--- config.mk ---
export PLATFORM = asap7
export DESIGN_NAME = regfile_2w
export DESIGN_NICKNAME = d
export VERILOG_FILES = /design/src/rtl/regfile_2w.sv
export SDC_FILE = /design/constraint.sdc
export NUM_CORES = 2
export LEC_CHECK = 0
export ABC_AREA = 1
export BUFFER_PORTS_ARGS = -buffer_cell BUFx4_ASAP7_75t_R
export CAP_MARGIN = 10
export CORE_MARGIN = 2.5
export CORE_UTILIZATION = 35
export CORNER = BC
export DETAILED_ROUTE_END_ITERATION = 16
export GPL_TIMING_DRIVEN = 0
export PLACE_DENSITY_LB_ADDON = 0.1
export SLEW_MARGIN = 10
export SYNTH_ARGS = -nofsm -noshare
export SYNTH_HDL_FRONTEND = slang
export SYNTH_SLANG_ARGS = --single-unit
--- constraint.sdc ---
# times in ps, capacitances in fF
create_clock -name clk -period 350 [get_ports clk]
set_input_delay 52.5 -clock clk [delete_from_list [all_inputs] [get_ports clk]]
set_output_delay 52.5 -clock clk [all_outputs]
set_load 1 [all_outputs]
--- src/rtl/regfile_2w.sv ---
// rtl/regfile_2w.sv - two-write-port register file with PC alias, optional bypass,
// write-collision flag and per-register busy scoreboard.
module regfile_2w #(
  parameter int WIDTH  = 32,
  parameter int NREGS  = 16,
  parameter int AW     = 4,
  parameter int BYPASS = 1
) (
  input  logic             clk,
  input  logic             reset_n,
  input  logic             we4,
  input  logic [AW-1:0]    wa4,
  input  logic [WIDTH-1:0] wd4,
  input  logic             we5,
  input  logic [AW-1:0]    wa5,
  input  logic [WIDTH-1:0] wd5,
  input  logic [AW-1:0]    ra1,
  input  logic [AW-1:0]    ra2,
  input  logic [AW-1:0]    ra3,
  input  logic [WIDTH-1:0] r15,
  output logic [WIDTH-1:0] rd1,
  output logic [WIDTH-1:0] rd2,
  output logic [WIDTH-1:0] rd3,
  input  logic             bset,
  input  logic [AW-1:0]    bsa,
  output logic             busy1,
  output logic             busy2,
  output logic             busy3,
  output logic             wcol
);

  localparam int            NPHYS   = NREGS - 1;
  localparam logic [AW:0]   NPHYS_W = (AW+1)'(NPHYS);
  localparam logic [AW-1:0] PC_IDX  = AW'(NREGS - 1);

  // True only for indices backed by physical storage (excludes PC alias and out-of-range).
  function automatic logic in_phys(input logic [AW-1:0] a);
    return ({1'b0, a} < NPHYS_W);
  endfunction

  logic [WIDTH-1:0] regs_q [NPHYS];
  logic [WIDTH-1:0] regs_d [NPHYS];
  logic [NPHYS-1:0] busy_q;
  logic [NPHYS-1:0] busy_d;
  logic             wcol_q;
  logic             wcol_d;

  logic wr4_ok;
  logic wr5_ok;
  logic bset_ok;

  assign wr4_ok  = we4 && in_phys(wa4);
  assign wr5_ok  = we5 && in_phys(wa5);
  assign bset_ok = bset && in_phys(bsa);

  // Port 5 is applied after port 4 so it wins a collision; bset is applied last so it
  // wins over the write-side busy clear.
  always_comb begin
    regs_d = regs_q;
    busy_d = busy_q;
    wcol_d = wr4_ok && wr5_ok && (wa4 == wa5);
    for (int i = 0; i < NPHYS; i++) begin
      if (wr4_ok && (wa4 == AW'(i))) begin
        regs_d[i] = wd4;
        busy_d[i] = 1'b0;
      end
      if (wr5_ok && (wa5 == AW'(i))) begin
        regs_d[i] = wd5;
        busy_d[i] = 1'b0;
      end
      if (bset_ok && (bsa == AW'(i))) begin
        busy_d[i] = 1'b1;
      end
    end
  end

  always_ff @(posedge clk or negedge reset_n) begin
    if (!reset_n) begin
      for (int i = 0; i < NPHYS; i++) begin
        regs_q[i] <= '0;
      end
      busy_q <= '0;
      wcol_q <= 1'b0;
    end else begin
      for (int i = 0; i < NPHYS; i++) begin
        regs_q[i] <= regs_d[i];
      end
      busy_q <= busy_d;
      wcol_q <= wcol_d;
    end
  end

  assign wcol = wcol_q;

  logic [AW-1:0] ra_v [3];
  assign ra_v[0] = ra1;
  assign ra_v[1] = ra2;
  assign ra_v[2] = ra3;

  for (genvar p = 0; p < 3; p++) begin : g_rd
    logic [WIDTH-1:0] rd_p;
    logic             busy_p;

    always_comb begin
      rd_p   = '0;
      busy_p = 1'b0;
      for (int i = 0; i < NPHYS; i++) begin
        if (ra_v[p] == AW'(i)) begin
          rd_p   = regs_q[i];
          busy_p = busy_q[i];
        end
      end
      if (ra_v[p] == PC_IDX) begin
        rd_p = r15;
      end
      // Forwarding only touches data; busy always reflects the registered scoreboard.
      if ((BYPASS != 0) && in_phys(ra_v[p])) begin
        if (we4 && (wa4 == ra_v[p])) begin
          rd_p = wd4;
        end
        if (we5 && (wa5 == ra_v[p])) begin
          rd_p = wd5;
        end
      end
    end
  end

  assign rd1   = g_rd[0].rd_p;
  assign rd2   = g_rd[1].rd_p;
  assign rd3   = g_rd[2].rd_p;
  assign busy1 = g_rd[0].busy_p;
  assign busy2 = g_rd[1].busy_p;
  assign busy3 = g_rd[2].busy_p;

endmodule

==> metrics.txt <==
main combinational cell family by area after synthesis compound AO/OA/AOI/OAI gates; Synth area leaders DFFASRHQNx1 27%, NOR2x1 10%, NAND3x1 8.0%; Yosys top cell area share 26.6%; critical-path cell list BUFx4 -> BUFx2 -> XOR2x2 -> OR5x2 -> INVx2 -> BUFx3 -> OAI21x1 -> NAND2x1 -> BUFx4; Lkg Pwr 474 nW; CP max-delay cell OR5x2; final hold violations 0; Fmax 2.83 GHz; commonest non-fill, non-tap cells in the layout 831 x NOR2x1, 501 x AO21x1, 496 x DFFASRHQNx1, 496 x TIEHIx1, 492 x NAND2x1; crit end category output port; Int Power 5.21 mW; CTS root buffer BUFx16f; clock sinks 496; Hold Path Class primary input to register; die height 49.9 um; dominant synthesized flop cell DFFASRHQNx1; DRT M2 WL 12100 um; critical path's top delay family buffers and inverters; vias per std cell 9.46; die width 49.9 um; simple logic cell fraction of the synthesized area 30.0%; failing checks max-slew violations, negative setup slack; Worst Tran Pin Value 325 ps; Max clock buf depth 3; Skew-Pair Late Insertion Delay 77 ps; wire length on M3 15600 um; Crit Path Max Fanout 10; final setup TNS -17.2 ps; share of layout cells above drive strength 1 24.8%; DR DRC count 0; switching share of power 40.6%; flops & latches, synth 496; largest net degree at the start of global routing 113; PortBufs 169; pre-CTS setup slack -90.4 ps; critical path class primary input to output port; XOR/XNOR Fraction of Synth Area 0.522%; Maximum Capacitance Violations 0; Iter 0 DRT Violations 1356; Fin Hold WS 11.9 ps; Inserted Diodes 0; Worst Path Required 298 ps; TritonCTS clock tree done; total CTS buffers 31; I/O Pins 225; largest area contributor in the netlist DFFASRHQNx1; Final ANT Viol Nets 0; Die ar. 0.00249 mm^2; first-pass GRT wire length 43400 um; detailed placement HPWL 26700 um; Buf/Inv on CP 5; starting density of the core 35.4%; GRT Resource Usage Total 15.3%; CP startpoint kind primary input; adder and majority gate portion of the synthesized area 0%; Overall Power 8.77 mW; Power Dens Cells 10800 mW/mm^2; part of the power in registers 36.7%; most common cell after layout, fill and taps aside NOR2x1; final net count 6787; crit-path most repeated cell BUFx4; total gr overflow 0; Final setup violation count 9; core area 0.00200 mm^2; setup ws final -3.96 ps; CTS H-tree depth 1; vias in the first global route 53214; Layout Area Growth over Synthesis 14.6%; sequential fraction of the synthesis area 26.6%; Post-synth ARST share 100%; final WL 33700 um; status finished with violations; top layer in use M7; Via Count 67174; switching power 3.56 mW; Arr. time, crit path 301 ps; Wirelength per Cell 4.74 um; Period minus WS final 354 ps; clock power share 25.4%; Synth Instances 5734; RD Place Congestion 0.691; M4 wire len 4880 um; combinational fraction of design power 37.9%; compound-cell area share of the yosys netlist 33.8%; Netlist cell types 38; FP Rows 165; first drt pass iteration count 6; Fillers 10675; skew final 0 ps; Synth Cell Area 707 um^2; relative slew slack -1.50%; Slew Viols, Final 23; Syn Area/Cell 0.123 um^2; yosys warns 1; R2R Setup Slk 234 ps; Tcrit/Tclk final 101%; RSZ-0062 raised after global routing yes; Max IR drop VDD 5.53 mV; clock-pin slew on the worst setup and hold paths 19 ps; max incr delay on CP 51 ps
==> cells in the mapped netlist, types with 21 or more instances <==
cell type    count
AO221x1        102
AND2x2          55
NOR3x1          25
INVx2           25
NAND3x1        352
AOI22x1         60
AOI21x1        291
NAND2x1        532
AND3x1         131
BUFx3           96
OAI21x1        306
OAI22x1        368
OR2x2           21
OA21x2         387
DFFASRHQNx1    496
BUFx2          429
OA22x2          37
AO21x1         501
NOR2x1         847
AND4x1          98
INVx1          490
==> state kept, by name, summed over array words and instances (netlist names) <==
name,count
regs_q,480
wcol,1
busy_q,15
==> per-layer routing <==
metal,vias to the layer above,track usage [%]
M1,21035,-
M2,38932,34.7
M3,6530,30.2
M4,636,6.73
M5,33,2.83
M6,8,0.104
M7,-,0.0508
==> power groups by stage <==
stage               Sequential, mW  Clock [mW]  Combinational, mW
floorplan                     3.13           0               2.37
global placement              3.29           0               3.12
detailed placement            3.25           0               3.14
CTS                           3.21        2.23               3.23
global route                  3.24        2.30               3.41
finish                        3.22        2.23               3.32
==> worst min-delay path: stages <==
cell	delay [ps]
BUFx2	20
AND3x1	16
AO221x1	15
==> metrics by stage <==
stage / utilization [%] / cells / cell area [um^2]
2_1_floorplan: - / 6229 / 729
3_3_place_gp: 37.9 / 6811 / 758
3_5_place_dp: 38.0 / 6815 / 760
4_1_cts: 39.7 / 7008 / 794
5_1_grt: 40.5 / 7098 / 810
6_report: 40.5 / 7098 / 810
==> logic make-up after synthesis <==
family | count (synthesis)
xor gates and xnor gates | 23
and+or+nand+nor | 2082
other | 1
AOI/OAI and AO/OA | 2076
DFF | 496
buffers and inverters | 1056
==> path summary, 6_finish.rpt <==
check	startpoint	to	cells past startpoint
min in group asynchronous	reset_n	regs_q[464]	4
worst min-delay path	wd4[21]	regs_q[149]	3
worst max-delay path	wa5[2]	rd3[0]	9
max in group asynchronous	reset_n	regs_q[101]	6
worst min register to register	regs_q[208]	regs_q[208]	1
worst max register to register	regs_q[313]	regs_q[313]	2
==> final cells by class <==
cell class              instances  area [um^2]  share of cell area (%)
clock inverters                15         2.36                   0.292
tie cells                     496         21.7                    2.68
multi-input cells            4181          459                    56.7
inverters                     515         23.9                    2.95
well taps                     413         12.0                    1.49
plain buffers                 540         48.1                    5.94
repair buffers                401         39.9                    4.92
flip-flops and latches        496          188                    23.2
clock buffers                  41         14.7                    1.81
==> what timing repair did <==
| action | CTS | global route |
|---|---|---|
| endpoints found under the setup margin | 99 | 97 |
| cloned | 0 | 4 |
| pin swaps | 20 | 56 |
| hold endpoints to repair | 232 | 0 |
| hold buffers | 73 | 0 |
| setup buffers | 65 | 84 |
Note: power is estimated with default switching activity, not from simulation.
